--- src/rtl/key_debouncer_pkg.sv ---
`default_nettype none
// ============================================================================
//  Module   : key_debouncer_pkg
//  Purpose  : Shared channel state encoding and counter sizing helper.
//  Revision : 1.0  initial release
// ============================================================================
package key_debouncer_pkg;

    typedef enum logic [1:0] {
        ST_RELEASED     = 2'd0,
        ST_PRESS_WAIT   = 2'd1,
        ST_PRESSED      = 2'd2,
        ST_RELEASE_WAIT = 2'd3
    } key_state_t;

    // Width able to hold 0 .. max(a,b)-1, never narrower than one bit.
    function automatic int cnt_width(input int a, input int b);
        int m;
        int w;
        m = (a > b) ? a : b;
        w = $clog2(m);
        return (w < 1) ? 1 : w;
    endfunction

endpackage
`default_nettype wire

--- src/rtl/key_debounce_channel.sv ---
`default_nettype none
// ============================================================================
//  Module   : key_debounce_channel
//  Purpose  : One key: two-flop synchroniser, debounce FSM, auto-repeat timer.
//  Revision : 1.0  initial release
// ============================================================================
module key_debounce_channel
    import key_debouncer_pkg::*;
#(
    parameter int DEBOUNCE_CYCLES = 500000,
    parameter int ACTIVE_LOW      = 1,
    parameter int REPEAT_EN       = 0,
    parameter int HOLD_CYCLES     = 25000000,
    parameter int REPEAT_CYCLES   = 5000000
) (
    input  logic clk,
    input  logic rst_n,
    input  logic i_raw,
    output logic o_stable,
    output logic o_press,
    output logic o_release,
    output logic o_held
);

    localparam int c_cnt_w = cnt_width(DEBOUNCE_CYCLES, DEBOUNCE_CYCLES);
    localparam int c_rpt_w = cnt_width(HOLD_CYCLES, REPEAT_CYCLES);
    localparam logic [c_cnt_w-1:0] c_cnt_max  = c_cnt_w'(DEBOUNCE_CYCLES - 1);
    localparam logic [c_rpt_w-1:0] c_hold_max = c_rpt_w'(HOLD_CYCLES - 1);
    localparam logic [c_rpt_w-1:0] c_rep_max  = c_rpt_w'(REPEAT_CYCLES - 1);
    localparam logic               c_rel_lvl  = (ACTIVE_LOW != 0);

    key_state_t         r_state;
    logic               r_sync1;
    logic               r_sync2;
    logic [c_cnt_w-1:0] r_cnt;
    logic [c_rpt_w-1:0] r_rpt;
    logic               r_first;
    logic               r_stable;
    logic               r_press;
    logic               r_release;
    logic               r_held;
    logic               w_p;

    assign w_p = r_sync2 ^ c_rel_lvl;

    always_ff @(posedge clk or negedge rst_n) begin
        if (!rst_n) begin
            r_sync1   <= c_rel_lvl;
            r_sync2   <= c_rel_lvl;
            r_state   <= ST_RELEASED;
            r_cnt     <= '0;
            r_rpt     <= '0;
            r_first   <= 1'b1;
            r_stable  <= c_rel_lvl;
            r_press   <= 1'b0;
            r_release <= 1'b0;
            r_held    <= 1'b0;
        end else begin
            r_sync1   <= i_raw;
            r_sync2   <= r_sync1;
            r_press   <= 1'b0;
            r_release <= 1'b0;
            case (r_state)
                ST_RELEASED: begin
                    if (w_p) begin
                        r_state <= ST_PRESS_WAIT;
                        r_cnt   <= '0;
                    end
                end
                ST_PRESS_WAIT: begin
                    if (!w_p) begin
                        r_state <= ST_RELEASED;
                        r_cnt   <= '0;
                    end else if (r_cnt == c_cnt_max) begin
                        r_state  <= ST_PRESSED;
                        r_cnt    <= '0;
                        r_stable <= ~c_rel_lvl;
                        r_held   <= 1'b1;
                        r_press  <= 1'b1;
                        r_rpt    <= '0;
                        r_first  <= 1'b1;
                    end else begin
                        r_cnt <= r_cnt + 1'b1;
                    end
                end
                ST_PRESSED: begin
                    // The repeat timer only advances on cycles that are
                    // confirmed pressed; a release glitch just pauses it.
                    if (!w_p) begin
                        r_state <= ST_RELEASE_WAIT;
                        r_cnt   <= '0;
                    end else if (REPEAT_EN != 0) begin
                        if (r_rpt == (r_first ? c_hold_max : c_rep_max)) begin
                            r_press <= 1'b1;
                            r_rpt   <= '0;
                            r_first <= 1'b0;
                        end else begin
                            r_rpt <= r_rpt + 1'b1;
                        end
                    end
                end
                ST_RELEASE_WAIT: begin
                    if (w_p) begin
                        r_state <= ST_PRESSED;
                        r_cnt   <= '0;
                    end else if (r_cnt == c_cnt_max) begin
                        r_state   <= ST_RELEASED;
                        r_cnt     <= '0;
                        r_stable  <= c_rel_lvl;
                        r_held    <= 1'b0;
                        r_release <= 1'b1;
                    end else begin
                        r_cnt <= r_cnt + 1'b1;
                    end
                end
                default: begin
                    r_state <= ST_RELEASED;
                    r_cnt   <= '0;
                end
            endcase
        end
    end

    assign o_stable  = r_stable;
    assign o_press   = r_press;
    assign o_release = r_release;
    assign o_held    = r_held;

endmodule
`default_nettype wire

--- src/rtl/key_debouncer.sv ---
`default_nettype none
// ============================================================================
//  Module   : key_debouncer
//  Purpose  : NUM_KEYS independent debounce channels for the DE2 push keys.
//  Revision : 1.0  initial release
// ============================================================================
module key_debouncer
    import key_debouncer_pkg::*;
#(
    parameter int NUM_KEYS        = 4,
    parameter int DEBOUNCE_CYCLES = 500000,
    parameter int ACTIVE_LOW      = 1,
    parameter int REPEAT_EN       = 0,
    parameter int HOLD_CYCLES     = 25000000,
    parameter int REPEAT_CYCLES   = 5000000
) (
    input  logic                clk_clk,
    input  logic                reset_reset_n,
    input  logic [NUM_KEYS-1:0] raw_in,
    output logic [NUM_KEYS-1:0] stable_out,
    output logic [NUM_KEYS-1:0] press_pulse,
    output logic [NUM_KEYS-1:0] release_pulse,
    output logic [NUM_KEYS-1:0] held
);

    for (genvar i = 0; i < NUM_KEYS; i++) begin : g_key
        key_debounce_channel #(
            .DEBOUNCE_CYCLES (DEBOUNCE_CYCLES),
            .ACTIVE_LOW      (ACTIVE_LOW),
            .REPEAT_EN       (REPEAT_EN),
            .HOLD_CYCLES     (HOLD_CYCLES),
            .REPEAT_CYCLES   (REPEAT_CYCLES)
        ) u_chan (
            .clk       (clk_clk),
            .rst_n     (reset_reset_n),
            .i_raw     (raw_in[i]),
            .o_stable  (stable_out[i]),
            .o_press   (press_pulse[i]),
            .o_release (release_pulse[i]),
            .o_held    (held[i])
        );
    end

endmodule
`default_nettype wire

--- config.mk ---
export PLATFORM = asap7
export DESIGN_NAME = key_debouncer
export DESIGN_NICKNAME = d
export VERILOG_FILES = /design/src/rtl/key_debouncer_pkg.sv /design/src/rtl/key_debounce_channel.sv /design/src/rtl/key_debouncer.sv
export SDC_FILE = /design/constraint.sdc
export NUM_CORES = 1
export LEC_CHECK = 0
export CORE_MARGIN = 1
export CORE_UTILIZATION = 51
export CORNER = TC
export CTS_CLUSTER_SIZE = 40
export DETAILED_ROUTE_END_ITERATION = 16
export DONT_BUFFER_PORTS = 1
export HOLD_SLACK_MARGIN = 8.0
export PLACE_DENSITY = 0.79
export SYNTH_ARGS = -nofsm -noshare
export SYNTH_HDL_FRONTEND = slang
export SYNTH_SLANG_ARGS = --single-unit
export TNS_END_PERCENT = 10
--- constraint.sdc ---
# times in ps, capacitances in fF
create_clock -name clk_clk -period 486 [get_ports clk_clk]
set_input_delay 48.6 -clock clk_clk [delete_from_list [all_inputs] [get_ports clk_clk]]
set_output_delay 48.6 -clock clk_clk [all_outputs]
set_load 2 [all_outputs]
--- asap7_excerpts/config.mk ---
# Some lines of asap7/config.mk
# A value set with ?= is a default, which the design's own settings replace.
export DONT_USE_CELLS          = *x1p*_ASAP7* *xp*_ASAP7*
export DONT_USE_CELLS          += SDF* ICG*
export IO_PLACER_H             ?= M4
export IO_PLACER_V             ?= M5
export PLACE_DENSITY ?= 0.60
export MIN_ROUTING_LAYER       ?= M2
export MIN_CLK_ROUTING_LAYER   ?= M4
export MAX_ROUTING_LAYER       ?= M7
--- asap7_excerpts/tech.lef ---
# Some lines of asap7/lef/asap7_tech_1x_201209.lef
LAYER M2
  TYPE ROUTING ;
  DIRECTION HORIZONTAL ;
  WIDTH 0.018 ;
  PITCH 0.045 0.036 ;
END M2
LAYER M3
  TYPE ROUTING ;
  DIRECTION VERTICAL ;
  PITCH 0.036 ;
  WIDTH 0.018 ;
END M3
LAYER M4
  TYPE ROUTING ;
  DIRECTION HORIZONTAL ;
  PITCH 0.048 ;
  WIDTH 0.024 ;
END M4
LAYER M5
  TYPE ROUTING ;
  DIRECTION VERTICAL ;
  PITCH 0.048 ;
  WIDTH 0.024 ;
END M5
LAYER M6
  TYPE ROUTING ;
  DIRECTION HORIZONTAL ;
  PITCH 0.064 ;
  WIDTH 0.032 ;
END M6
LAYER M7
  TYPE ROUTING ;
  DIRECTION VERTICAL ;
  PITCH 0.064 ;
  WIDTH 0.032 ;
  TYPE ROUTING ;
  DIRECTION VERTICAL ;
END M7
# Some lines of asap7/lef/asap7sc7p5t_28_R_1x_220121a.lef
SITE asap7sc7p5t
  CLASS CORE ;
  SIZE 0.054 BY 0.270 ;
END asap7sc7p5t
--- asap7_excerpts/setRC.tcl ---
# Some lines of asap7/setRC.tcl
# Resistance in kohm and capacitance in fF, per um of wire. Final timing uses extracted values instead.
set_layer_rc -layer M2 -resistance 4.62311E-02 -capacitance 1.84542E-01
set_layer_rc -layer M3 -resistance 3.63251E-02 -capacitance 1.53955E-01
set_layer_rc -layer M4 -resistance 2.03083E-02 -capacitance 1.89434E-01
set_layer_rc -layer M5 -resistance 1.93005E-02 -capacitance 1.71593E-01
set_layer_rc -layer M6 -resistance 1.18619E-02 -capacitance 1.76146E-01
set_layer_rc -layer M7 -resistance 1.25311E-02 -capacitance 1.47030E-01
set_wire_rc -signal -resistance 3.23151E-02 -capacitance 1.73323E-01
set_wire_rc -clock -resistance 5.13971E-02 -capacitance 1.44549E-01
--- asap7_excerpts/cells.lib ---
/* Parts of the Liberty data used for synthesis and timing (excerpt, values as in the source).
   Cells: for some kinds of gate, the type with the most instances after synthesis of run 1. It also
   covers part of the worst setup path after synthesis of run 1. Some of that path's arcs have their
   delay table, in full. All files have the units and conditions of the first. Everything else is
   left out. */
/* asap7/lib/NLDM/asap7sc7p5t_INVBUF_RVT_TT_nldm_220122.lib.gz */
library (asap7sc7p5t_INVBUF_RVT_TT_nldm_211120) {
  delay_model : table_lookup;
  capacitive_load_unit (1,ff);
  leakage_power_unit : "1pW";
  time_unit : "1ps";
  voltage_unit : "1V";
  input_threshold_pct_fall : 50;
  input_threshold_pct_rise : 50;
  nom_temperature : 25;
  nom_voltage : 0.7;
  output_threshold_pct_fall : 50;
  output_threshold_pct_rise : 50;
  slew_lower_threshold_pct_fall : 10;
  slew_lower_threshold_pct_rise : 10;
  slew_upper_threshold_pct_fall : 90;
  slew_upper_threshold_pct_rise : 90;
  operating_conditions (PVT_0P7V_25C) {
    process : 1;
    temperature : 25;
    voltage : 0.7;
  }
  lu_table_template (delay_template_7x7_x1) {
    variable_1 : input_net_transition;
    variable_2 : total_output_net_capacitance;
  }
  cell (BUFx6f_ASAP7_75t_R) {
    area : 0.1458;
    pin (Y) {
      direction : output;
      function : "A";
      timing () {
        related_pin : "A";
        timing_sense : positive_unate;
        timing_type : combinational;
        cell_fall (delay_template_7x7_x1) {
          index_1 ("5, 10, 20, 40, 80, 160, 320");
          index_2 ("2.88, 5.76, 11.52, 23.04, 46.08, 92.16, 184.32");
          values ( \
            "15.8558, 18.1043, 21.8641, 28.5753, 41.4033, 66.7055, 117.228", \
            "17.6858, 19.9362, 23.7036, 30.4251, 43.2495, 68.5685, 119.083", \
            "21.2604, 23.4789, 27.2467, 33.9522, 46.7578, 72.028, 122.543", \
            "27.2737, 29.6023, 33.501, 40.2615, 53.0502, 78.4474, 128.971", \
            "35.5785, 38.1133, 42.1747, 49.1103, 61.9839, 87.2891, 137.748", \
            "46.8189, 49.6562, 54.0969, 61.3466, 74.2953, 99.6163, 150.213", \
            "62.2754, 65.5446, 70.569, 78.3292, 91.6669, 116.761, 167" \
          );
        }
      }
    }
    pin (A) {
      direction : input;
      capacitance : 1.20287;
    }
  }
  cell (INVx1_ASAP7_75t_R) {
    area : 0.04374;
    leakage_power () {
      value : 51.1588;
    }
    pin (Y) {
      direction : output;
      function : "!A";
    }
    pin (A) {
      direction : input;
      capacitance : 0.619928;
    }
  }
}
/* asap7/lib/NLDM/asap7sc7p5t_SEQ_RVT_TT_nldm_220123.lib */
library (asap7sc7p5t_SEQ_RVT_TT_nldm_220123) {
  cell (DFFASRHQNx1_ASAP7_75t_R) {
    area : 0.37908;
    leakage_power () {
      value : 288.555;
    }
    pin (QN) {
      direction : output;
      function : "IQN";
    }
    pin (CLK) {
      direction : input;
      capacitance : 0.462899;
    }
    pin (D) {
      direction : input;
      capacitance : 0.561679;
    }
    pin (RESETN) {
      direction : input;
      capacitance : 0.73979;
    }
    pin (SETN) {
      direction : input;
      capacitance : 1.07945;
    }
    ff (IQN,IQNN) {
      clear : "!SETN";
      clocked_on : "CLK";
      next_state : "!D";
      preset : "!RESETN";
    }
  }
}
/* asap7/lib/NLDM/asap7sc7p5t_SIMPLE_RVT_TT_nldm_211120.lib.gz */
library (asap7sc7p5t_SIMPLE_RVT_TT_nldm_211120) {
  lu_table_template (delay_template_7x7_x1) {
    variable_1 : input_net_transition;
    variable_2 : total_output_net_capacitance;
  }
  cell (AND2x2_ASAP7_75t_R) {
    area : 0.08748;
    pin (Y) {
      direction : output;
      function : "(A * B)";
      timing () {
        related_pin : "A";
        timing_sense : positive_unate;
        timing_type : combinational;
        cell_fall (delay_template_7x7_x1) {
          index_1 ("5, 10, 20, 40, 80, 160, 320");
          index_2 ("1.44, 2.88, 5.76, 11.52, 23.04, 46.08, 92.16");
          values ( \
            "19.9919, 23.1239, 28.4419, 38.1415, 57.0317, 94.551, 169.473", \
            "21.725, 24.9537, 30.1952, 40.002, 58.8645, 96.4032, 171.287", \
            "25.4196, 28.5315, 33.8085, 43.554, 62.4467, 99.9708, 174.893", \
            "32.0602, 35.2617, 40.5906, 50.3558, 69.2527, 106.786, 181.715", \
            "42.0096, 45.4473, 51.0381, 60.9304, 79.8153, 117.313, 192.227", \
            "56.0245, 59.8294, 65.762, 75.786, 94.7709, 132.358, 207.182", \
            "75.3548, 79.7091, 86.2756, 96.7841, 115.751, 153.2, 228.1" \
          );
        }
      }
    }
    pin (A) {
      direction : input;
      capacitance : 0.483326;
    }
    pin (B) {
      direction : input;
      capacitance : 0.526322;
    }
  }
  cell (AND3x1_ASAP7_75t_R) {
    area : 0.08748;
    leakage_power () {
      value : 100.76;
    }
    pin (Y) {
      direction : output;
      function : "(A * B * C)";
    }
    pin (A) {
      direction : input;
      capacitance : 0.589755;
    }
    pin (B) {
      direction : input;
      capacitance : 0.553015;
    }
    pin (C) {
      direction : input;
      capacitance : 0.55229;
    }
  }
  cell (NAND2x1_ASAP7_75t_R) {
    area : 0.08748;
    leakage_power () {
      value : 91.2355;
    }
    pin (Y) {
      direction : output;
      function : "(!A) + (!B)";
    }
    pin (A) {
      direction : input;
      capacitance : 0.990183;
    }
    pin (B) {
      direction : input;
      capacitance : 0.990331;
    }
  }
  cell (OR4x1_ASAP7_75t_R) {
    area : 0.10206;
    pin (Y) {
      direction : output;
      function : "(A) + (B) + (C) + (D)";
      timing () {
        related_pin : "A";
        timing_sense : positive_unate;
        timing_type : combinational;
        cell_fall (delay_template_7x7_x1) {
          index_1 ("5, 10, 20, 40, 80, 160, 320");
          index_2 ("0.72, 1.44, 2.88, 5.76, 11.52, 23.04, 46.08");
          values ( \
            "31.7586, 35.8419, 42.4204, 53.4668, 73.1916, 110.874, 185.607", \
            "32.5444, 36.6141, 43.2247, 54.2586, 73.9771, 111.687, 186.401", \
            "34.8746, 38.9533, 45.5377, 56.5837, 76.3293, 114.017, 188.751", \
            "40.6072, 44.657, 51.1899, 62.2446, 81.9758, 119.677, 194.4", \
            "49.3428, 53.5045, 60.4767, 71.8602, 91.7959, 129.553, 204.302", \
            "62.3564, 66.7744, 73.6248, 84.9738, 105.066, 143.264, 217.928", \
            "81.5583, 86.2878, 93.4991, 105.023, 125.225, 163.369, 238.772" \
          );
        }
      }
    }
    pin (A) {
      direction : input;
      capacitance : 0.596175;
    }
    pin (B) {
      direction : input;
      capacitance : 0.551855;
    }
    pin (C) {
      direction : input;
      capacitance : 0.547777;
    }
    pin (D) {
      direction : input;
      capacitance : 0.567232;
    }
  }
}
Cells and area after synthesis of run 1, for the excerpt's cell types
{"cell": "DFFASRHQNx1", "count": 108, "total_area_um2": 40.941}
{"cell": "AND3x1", "count": 57, "total_area_um2": 4.986}
{"cell": "INVx1", "count": 53, "total_area_um2": 2.318}
{"cell": "NAND2x1", "count": 47, "total_area_um2": 4.112}
{"cell": "OR4x1", "count": 29, "total_area_um2": 2.960}
{"cell": "AND2x2", "count": 28, "total_area_um2": 2.449}
{"cell": "BUFx6f", "count": 2, "total_area_um2": 0.292}
{"cell": "types not in the excerpt (22)", "count": 211, "total_area_um2": 22.118}
{"cell": "all cells", "count": 535, "total_area_um2": 80.175}

Worst setup path after synthesis of run 1, arc by arc
No wires, ideal clock.
{"block": "synth_launch", "path_type": "register -> register", "launch_clk_at_ps": 0.0}
{"cell": "DFFASRHQNx1", "pins": "CLK to QN", "edges": "rise to fall", "input_transition_ps": 0.0, "load_fF": 4.04, "cell_delay_ps": 70.9}
{"cell": "OR4x1", "pins": "A to Y", "edges": "fall to fall", "input_transition_ps": 45.5, "load_fF": 3.65, "cell_delay_ps": 55.4}
{"cell": "OR5x1", "pins": "E to Y", "edges": "fall to fall", "input_transition_ps": 34.0, "load_fF": 1.06, "cell_delay_ps": 52.8}
{"cell": "OA31x2", "pins": "A3 to Y", "edges": "fall to fall", "input_transition_ps": 18.8, "load_fF": 1.09, "cell_delay_ps": 26.6}
{"cell": "OR2x2", "pins": "B to Y", "edges": "fall to fall", "input_transition_ps": 12.2, "load_fF": 1.20, "cell_delay_ps": 24.2}
{"cell": "BUFx6f", "pins": "A to Y", "edges": "fall to fall", "input_transition_ps": 10.4, "load_fF": 5.73, "cell_delay_ps": 20.1}
{"cell": "BUFx6f", "pins": "A to Y", "edges": "fall to fall", "input_transition_ps": 11.2, "load_fF": 4.92, "cell_delay_ps": 19.7}
{"cell": "AND2x2", "pins": "A to Y", "edges": "fall to fall", "input_transition_ps": 10.3, "load_fF": 0.56, "cell_delay_ps": 19.9}
{"block": "synth_path_end", "arrival_ps": 289.6, "t_required_ps": 478.0, "slack_ps": 188.4}

==> run summary, run 1 <==
The register cell area after layout came out at 40.9 um^2. At the end of the flow, the number of nets in the layout was 643. 22 I/O pins were placed. The critical path launch point type was a flip-flop.

The reported max-cap violation count is 0. In the detailed route, the total length drawn on M3 is 636 um. The number of endpoints failing setup at the final stage is 0. Cell accounting for the most synthesized area: DFFASRHQNx1_ASAP7_75t_R. Of all nets on the critical path, the largest fanout is 20. The analysis attributes to cell leakage a power of 56.3 nW. The worst setup path is of the flip-flop to flip-flop kind. The number of sinks on the clock net is 108. The final reports fail on hold timing. By area, the combinational part of the netlist is dominated by simple AND/OR/NAND/NOR gates. The number of slew-limit violations in the final report was 0. The synthesized netlist contains 29 unique library cells. Headroom to the max-slew limit came out at 17.6%.

The largest single stage delay on the critical path is 83 ps. The area used by multi-input combinational logic came out at 34.2 um^2. The worst register-to-register path ends at g_key[0].u_chan.r_cnt[5]$_DFFE_PN0P_.

The number of buffers added by the clock tree synthesis step is 9, and the global route total overflow is 0. The pre-antenna-repair detailed-routing pass consisted of 2 iterations. The tools report the CTS H-tree depth as 3. By area the synthesized netlist is led by DFFASRHQNx1_ASAP7_75t_R (51%), AND3x1_ASAP7_75t_R (6.2%), NAND2x1_ASAP7_75t_R (5.1%). The area growth from synthesis to layout is 9.62%. The post-synthesis sequential element count is 108, and the number of hold violations in the final report is 4. The worst voltage drop across the vdd grid is 1.79 mV. The actual transition at the worst max-transition pin works out to 264 ps.

Walking the worst path, the cells encountered are OR5x1, OR5x1, OR2x2, AO21x1, AND2x2. The critical path depth is 5. In this run the critical register-to-register path is launched from g_key[0].u_chan.r_cnt[0]$_DFFE_PN0P_. The tools report the number of cells in the design after placement as 700.

The completed layout was analyzed and its total power is 375 uW. Counting every instance in the synthesized netlist gives 535. After Yosys synthesis, full adders, half adders and majority gates account for 0% of the synthesized area.

After floorplanning, the core was sized to cover 155 um^2. Buffers placed on the I/O ports in this run total 0. Violation count after the first detailed-routing iteration: 167. The detailed router put a total of 446 um of wire on M2. The mean instance size in the synthesized netlist is 0.150 um^2, and the accumulated negative setup slack is 0 ps. The first global-routing pass estimated 2.04 mm of wire.

The run gives 4598 as the via count of the first global-routing pass. Half-perimeter wire length after detailed placement: 834 um. In this run the core area contains 46 standard-cell rows.

The async set-reset flop share out of synthesis came out at 100%. For the worst flop-to-flop path, the logic depth is 5. After layout, the worst path uses 68.0% of the clock period. The tools report the total routing usage reported by global routing as 7.19%. The logs give 51.1% for the share of synthesized area occupied by flip-flops and latches and 0 for the number of diodes. In this run the cell area of the synthesized design comes to 80.2 um^2.

The run finished, with violations left. The floorplan step set the die height to 14.5 um. At the worst endpoint, the required time is 549 ps. The worst path buffer plus inverter count is 0. Of the post-synthesis cell area, the dominant cell type holds 51.1%. Most common cell type on the critical path: OR5x1_ASAP7_75t_R. Dividing the detail-routed via count by the number of cells gives 6.79. The filler cells instantiated in the layout total 760.

The worst hold path belongs to the class primary input to async pin. Detailed routing placed a total of 90 um of wire on M4. Clock skew on the completed layout was measured at 4.62 ps.

The number of warnings printed during yosys synthesis came out at 1. Commonest register cell after synthesis: DFFASRHQNx1_ASAP7_75t_R. Wires add up to 1.20 mm.

The count of nets left with antenna violations after detail routing was 0. Across all layers, the routed design uses 4981 vias. The complex-gate fraction of the synthesized area is 8.37%. Setup repair after global routing left no endpoint under its margin. The tools report the total die area as 211 um^2. The area share of and/or/nand/nor cells after synthesis is 29.3%, and the average detailed-routed wire length per instance is 1.63 um. The tools report the startpoint of the worst setup timing path as g_key[0].u_chan.r_cnt[0]$_DFFE_PN0P_. Setup slack on the worst reg-to-reg path comes out at 155 ps. The logs give -0.795 ps for the worst hold slack across all endpoints and 0.559 for the weighted congestion reported at the end of routability-driven placement. Excluding fillers, the count of instances in the completed layout stands at 734.

For this configuration, the core starts out at a cell density of 51.8%. Leaving out fill and tap cells, the most frequent cells in the layout are DFFASRHQNx1_ASAP7_75t_R (108), TIEHIx1_ASAP7_75t_R (108), AND3x1_ASAP7_75t_R (57), INVx1_ASAP7_75t_R (53), NAND2x1_ASAP7_75t_R (47). The cell family contributing the most delay on the critical path is simple AND/OR/NAND/NOR gates.

Based on the critical path, the design can be clocked at up to 3.03 GHz. The minimum clock period is 331 ps, and the clock slew seen by the registers of the worst setup and hold paths is 30 ps. The logs give 109 for the pin count of the biggest net entering global routing and 67 ps for the latest clock arrival within the worst-skew pair.

The root buffer cell chosen for the clock tree is BUFx4_ASAP7_75t_R. The floorplan die width works out to 14.5 um. Power spread over the standard cell area amounts to 4270 nW/um^2. TritonCTS built the clock tree.

In the routed design, unresolved DRC markers number 0. Counting along the longest clock path gives a buffer depth of 2. The slowest cell on the critical path was DFFASRHQNx1_ASAP7_75t_R. End of the critical path: g_key[0].u_chan.r_cnt[5]$_DFFE_PN0P_.

The tools report the data arrival time of the critical path as 393 ps. STA classifies the critical path endpoint as a flip-flop. The fraction of final layout cells sized beyond drive strength 1 works out to 18.8%.

Of the total synthesized cell area, the portion taken by XOR and XNOR cells is 5.00%.
## synthesized netlist by cell type (3+ instances only)
cell                     number
XNOR2x2_ASAP7_75t_R           6
OR2x2_ASAP7_75t_R            17
INVx1_ASAP7_75t_R            53
OR4x1_ASAP7_75t_R            29
AND4x1_ASAP7_75t_R            6
NOR2x1_ASAP7_75t_R           11
OA21x2_ASAP7_75t_R           10
NOR3x1_ASAP7_75t_R            3
NAND2x1_ASAP7_75t_R          47
OA211x2_ASAP7_75t_R           4
DFFASRHQNx1_ASAP7_75t_R     108
OR3x1_ASAP7_75t_R            41
AO21x1_ASAP7_75t_R           15
AND2x2_ASAP7_75t_R           28
OAI21x1_ASAP7_75t_R          23
XOR2x2_ASAP7_75t_R           19
OR5x1_ASAP7_75t_R            15
BUFx2_ASAP7_75t_R            30
AND3x1_ASAP7_75t_R           57
## state kept, by name (all words and copies together), names as in the netlist
name,cells
g_key.u_chan.r_sync1,4
g_key.u_chan.r_state,8
g_key.u_chan.r_cnt,76
g_key.u_chan.o_press,4
g_key.u_chan.r_sync2,4
g_key.u_chan.o_stable,4
g_key.u_chan.o_release,4
g_key.u_chan.o_held,4
## through the flow
| stage | instance area, um^2 | worst slack (ps) | util, % | hold slack (ps) |
|---|---|---|---|---|
| after global routing | 87.9 | 148 | 56.7 | 12.8 |
| after detailed placement | 84.9 | 163 | 54.8 | 30.3 |
| final | 87.9 | 155 | 56.7 | -0.795 |
| after global placement | 84.9 | 169 | 54.8 | 30.3 |
| after CTS | 87.6 | 158 | 56.5 | 9.29 |
| after floorplan | 84.9 | 188 | - | 21.9 |
## kinds of logic after synthesis
logic type,count (synthesis)
AOI/OAI and AO/OA,59
xor gates and xnor gates,25
buffers and inverters,87
DFF,108
other,1
and+or+nand+nor,255
## how the worst min path moves through the flow
stage | start | end | slack (ps) | cells after the start
after detailed placement | reset_reset_n | g_key[2].u_chan.o_press$_DFF_PN0_ | 30 | 0
after floorplan | reset_reset_n | g_key[0].u_chan.o_stable$_DFFE_PN1P_ | 22 | 0
after global routing | reset_reset_n | g_key[2].u_chan.o_press$_DFF_PN0_ | 13 | 2
final | reset_reset_n | g_key[2].u_chan.o_press$_DFF_PN0_ | -0.8 | 2
after global placement | reset_reset_n | g_key[2].u_chan.o_press$_DFF_PN0_ | 30 | 0
after CTS | raw_in[1] | g_key[1].u_chan.r_sync1$_DFF_PN1_ | 9 | 3
## metal layers
| layer | vias up | GRT usage, % | part of all wire, % |
|---|---|---|---|
| M1 | 1905 | - | - |
| M2 | 2823 | 16.0 | 37 |
| M3 | 226 | 14.9 | 53 |
| M4 | 27 | 2.35 | 7.5 |
| M5 | 0 | 1.92 | 2.2 |
| M6 | 0 | 0 | 0 |
| M7 | - | 0 | 0 |
## repair_timing
action                                 4_1_cts  5_1_grt
setup endpoints to repair                    0        0
setup buffers                                0        0
hold buffers                                14        4
endpoints found under the hold margin      112        4
## final cells by class
| cell class | count | share of cell area, % |
|---|---|---|
| well taps | 92 | 3.05 |
| clock buffers | 13 | 1.53 |
| inverters | 53 | 2.64 |
| multi-input cells | 339 | 38.9 |
| flip-flops and latches | 108 | 46.6 |
| repair buffers | 18 | 1.61 |
| tie cells | 108 | 5.37 |
| clock inverters | 3 | 0.282 |
## report_power, final
group | switching, mW | internal (mW) | leakage (nW)
combinational | 0.0361 | 0.0222 | 38.7
sequential | 0.0159 | 0.167 | 15.7
clock | 0.0833 | 0.0510 | 1.87
No activity file was read; power rests on OpenSTA's default activity.
==> run 2, diff against run 1 <==
--- a/config.mk
+++ b/config.mk
@@ -12,7 +12,7 @@
 export DETAILED_ROUTE_END_ITERATION = 16
 export DONT_BUFFER_PORTS = 1
 export HOLD_SLACK_MARGIN = 8.0
-export PLACE_DENSITY = 0.79
+export PLACE_DENSITY = 0.81
 export SYNTH_ARGS = -nofsm -noshare
 export SYNTH_HDL_FRONTEND = slang
 export SYNTH_SLANG_ARGS = --single-unit
==> constraint.sdc (replaced) <==
# times in ps, capacitances in fF
create_clock -name clk_clk -period 294 [get_ports clk_clk]
set_input_delay 29.4 -clock clk_clk [delete_from_list [all_inputs] [get_ports clk_clk]]
set_output_delay 29.4 -clock clk_clk [all_outputs]
set_load 2 [all_outputs]
==> run 2 against run 1 <==
Net effect: the flow now finishes without violations; sequential power up 59%; cell count up 9.4%; clock skew up 0.63 ps; cell area up 7.3%; global-route usage up 0.74 points; first-iteration DRC count up 16%; combinational power up 140%; critical path type unchanged; largest cell class unchanged.
==> run summary, run 2 (synthesized netlist as in run 1, its figures left out) <==
In the routed design, unresolved DRC markers number 0. Derived from the worst setup path, the maximum achievable clock frequency is 3.46 GHz. The half-perimeter wire length after detailed placement came out at 909 um. The part of the total power dissipated in sequential elements is 43.6%. After clock tree synthesis, the setup repair step added 0 buffers.

In this run the tightest slew margin relative to its limit is 46.9%. Clock slew seen by the registers of the worst setup and hold paths: 30 ps. Once layout is done, the placed cells without fillers occupy 94.3 um^2. The register with the most flip-flops in the layout has 76 of them. Clock tree synthesis inserted a total of 9 buffers. The largest registers in the layout are g_key.u_chan.r_cnt x76, g_key.u_chan.r_state x8.

Setup slack on the worst reg-to-reg path comes out at 5 ps. The worst setup path is launched from a flip-flop. The register bank with the most flops is g_key.u_chan.r_cnt. For the pin with the worst max-slew slack, the measured transition is 170 ps. The power dissipated by switching net loads came out at 231 uW. The die is 14.5 um tall. The largest fanout on the critical path is 4.

The detailed router finished its first iteration with 193 violations. The number of slew-limit violations in the final report came out at 0. Final period utilization: 98.3%. In this run the critical register-to-register path is captured at g_key[3].u_chan.r_cnt[15]$_DFFE_PN0P_. The number of sinks on the clock net is 108, and the fraction of final layout cells sized beyond drive strength 1 is 26.7%.

Entering global routing, the biggest net connects 97 pins. The post-place instance area came out at 90.5 um^2. The worst-case IR drop observed on VDD is 2.69 mV. Floorplan die width: 14.5 um. The routing usage on M3 came out at 17.2%.

The number of placement rows is 46, and the number of iterations in the first detailed-routing pass is 3. Across the routed clock network, the largest skew measured is 5.25 ps. 22 I/O pins were placed. In this run the most critical hold path is launched from raw_in[1]. In this run the static leakage power is 68.8 nW.

In this run switching power makes up 34.6% of total power. The initial utilization of the core area, before any placement, comes to 51.8%. The area growth from synthesis to final layout was 17.7%. TritonCTS built the clock tree. The tree is rooted in a BUFx4_ASAP7_75t_R. The average vias per placed instance is 6.58, and the latest clock arrival within the worst-skew pair is 67 ps.

The number of cells in the design after placement is 761, and the number of cells traversed by the worst hold path is 5. The routed layout has 5282 vias. Leaving out fill and tap cells, the most frequent cells in the layout are DFFASRHQNx1_ASAP7_75t_R (108), TIEHIx1_ASAP7_75t_R (108), BUFx3_ASAP7_75t_R (58), AND3x1_ASAP7_75t_R (57), INVx1_ASAP7_75t_R (53).

The min-delay analysis places its worst path in the category primary input to flip-flop. Measured in cells, the most critical reg-to-reg path has a length of 5. After global routing the overflow that remains totals 0. The minimum clock period is 289 ps.

The number of cells in the finished layout apart from fillers was 803; the count of nets left with antenna violations after detail routing was 0. The tools report the first-pass GRT wire length as 2.23 mm. In this run the critical register-to-register path is launched from g_key[3].u_chan.r_cnt[7]$_DFFE_PN0P_. The share of total power dissipated in combinational logic is 20.7%. The run gives 26 as the hold buffer count at cts.

OpenSTA, run right after detailed placement, puts the worst setup slack at 6.10 ps. The tools report the internal power component as 437 uW. The worst setup path is captured at a flip-flop. The power per cell area is 7080 nW/um^2, and the M2 demand-to-capacity share in global routing is 17.0%. The flow ran to the end, and the final reports show no timing, DRC or antenna violations. Setup violations remaining at the end of the flow were counted as 0. For the worst setup path, the data required time is 345 ps. The classification of the worst setup path was flip-flop to flip-flop.

For the data arrival time of the critical path, the log shows 340 ps. The final-stage net count is 712. No sink is reached through more buffers than the 2 on the longest clock path.

Setup repair after global routing left no endpoint under its margin. For this run, global-route usage on M4 was measured as 2.55%. The area of the placeable core was 155 um^2. The clock network burns 35.7% of the power. Setup slack on the critical path of the routed design comes to 4.88 ps. The routed design has 1.29 mm of wire. The average detailed-routed wire length per instance was 1.61 um. The global routing stage identified its most utilized layer as M3.

The total die area came out at 211 um^2. For the number of hold violations in the final report, the log shows 0. The number of diodes was 0; the CTS H-tree depth was 3. The post-route core utilization was 60.9%. On the final layout, the worst hold slack is 25.2 ps.

The worst hold path terminates at g_key[1].u_chan.r_sync1$_DFF_PN1_. At the end of routability-driven placement, the weighted congestion stood at 0.549. Max-cap violations in this run came to 0. The via count of the first global-routing pass is 5009. Buffers placed on the I/O ports in this run total 0. The run gives 7.93% as the total routing usage reported by global routing.
[run 2: changes by cell type in the layout (fill, tap and decap cells not counted), moves of 2 or more]
cell                before  now
BUFx3_ASAP7_75t_R        0   58
BUFx2_ASAP7_75t_R       20   26
INVx4_ASAP7_75t_R        2    0
BUFx6f_ASAP7_75t_R       0    3
BUFx8_ASAP7_75t_R        1    5
INVx5_ASAP7_75t_R        0    2
[run 2: layer usage]
layer	wire length, um	share of wire, %
M7	0	0
M6	0	0
M5	26	2.0
M4	94	7.3
M3	703	54
M2	466	36
[run 2: worst max-delay path: stages (launching register included)]
cell	delay [ps]
DFFASRHQNx1_ASAP7_75t_R	76
OR5x1_ASAP7_75t_R	60
OR2x2_ASAP7_75t_R	32
OR4x1_ASAP7_75t_R	49
XOR2x2_ASAP7_75t_R	38
AND2x2_ASAP7_75t_R	19
[run 2: power groups by stage]
stage               sequential, mW  clock, mW  combinational (mW)
floorplan                    0.303          0              0.0928
global placement             0.300          0               0.119
detailed placement           0.300          0               0.122
CTS                          0.291      0.242               0.137
global route                 0.292      0.254               0.146
finish                       0.291      0.238               0.138
[run 2: final cells by class]
class	count	area, um^2
clock buffers	14	1.59
flip-flops and latches	108	40.9
well taps	92	2.68
clock inverters	2	0.204
inverters	53	2.32
fillers	757	60.6
tie cells	108	4.72
multi-input cells	339	34.3
repair buffers	87	7.61
[run 2: how the worst max path moves through the flow]
| stage | startpoint | to | cells after the start |
|---|---|---|---|
| after floorplan | g_key[2].u_chan.r_cnt[0]$_DFFE_PN0P_ | g_key[2].u_chan.r_cnt[12]$_DFFE_PN0P_ | 7 |
| after global placement | g_key[0].u_chan.r_cnt[4]$_DFFE_PN0P_ | g_key[0].u_chan.o_stable$_DFFE_PN1P_ | 5 |
| after detailed placement | g_key[0].u_chan.r_cnt[4]$_DFFE_PN0P_ | g_key[0].u_chan.o_stable$_DFFE_PN1P_ | 5 |
| after CTS | g_key[0].u_chan.r_cnt[4]$_DFFE_PN0P_ | g_key[0].u_chan.o_stable$_DFFE_PN1P_ | 5 |
| after global routing | g_key[1].u_chan.r_cnt[11]$_DFFE_PN0P_ | g_key[1].u_chan.r_cnt[15]$_DFFE_PN0P_ | 5 |
| final | g_key[3].u_chan.r_cnt[7]$_DFFE_PN0P_ | g_key[3].u_chan.r_cnt[15]$_DFFE_PN0P_ | 5 |
[run 2: metrics by stage]
step	power (mW)	setup TNS, ps
2_1_floorplan	0.396	-4.16
3_3_place_gp	0.419	0
5_1_grt	0.691	0
3_5_place_dp	0.421	0
6_report	0.668	0
4_1_cts	0.670	0
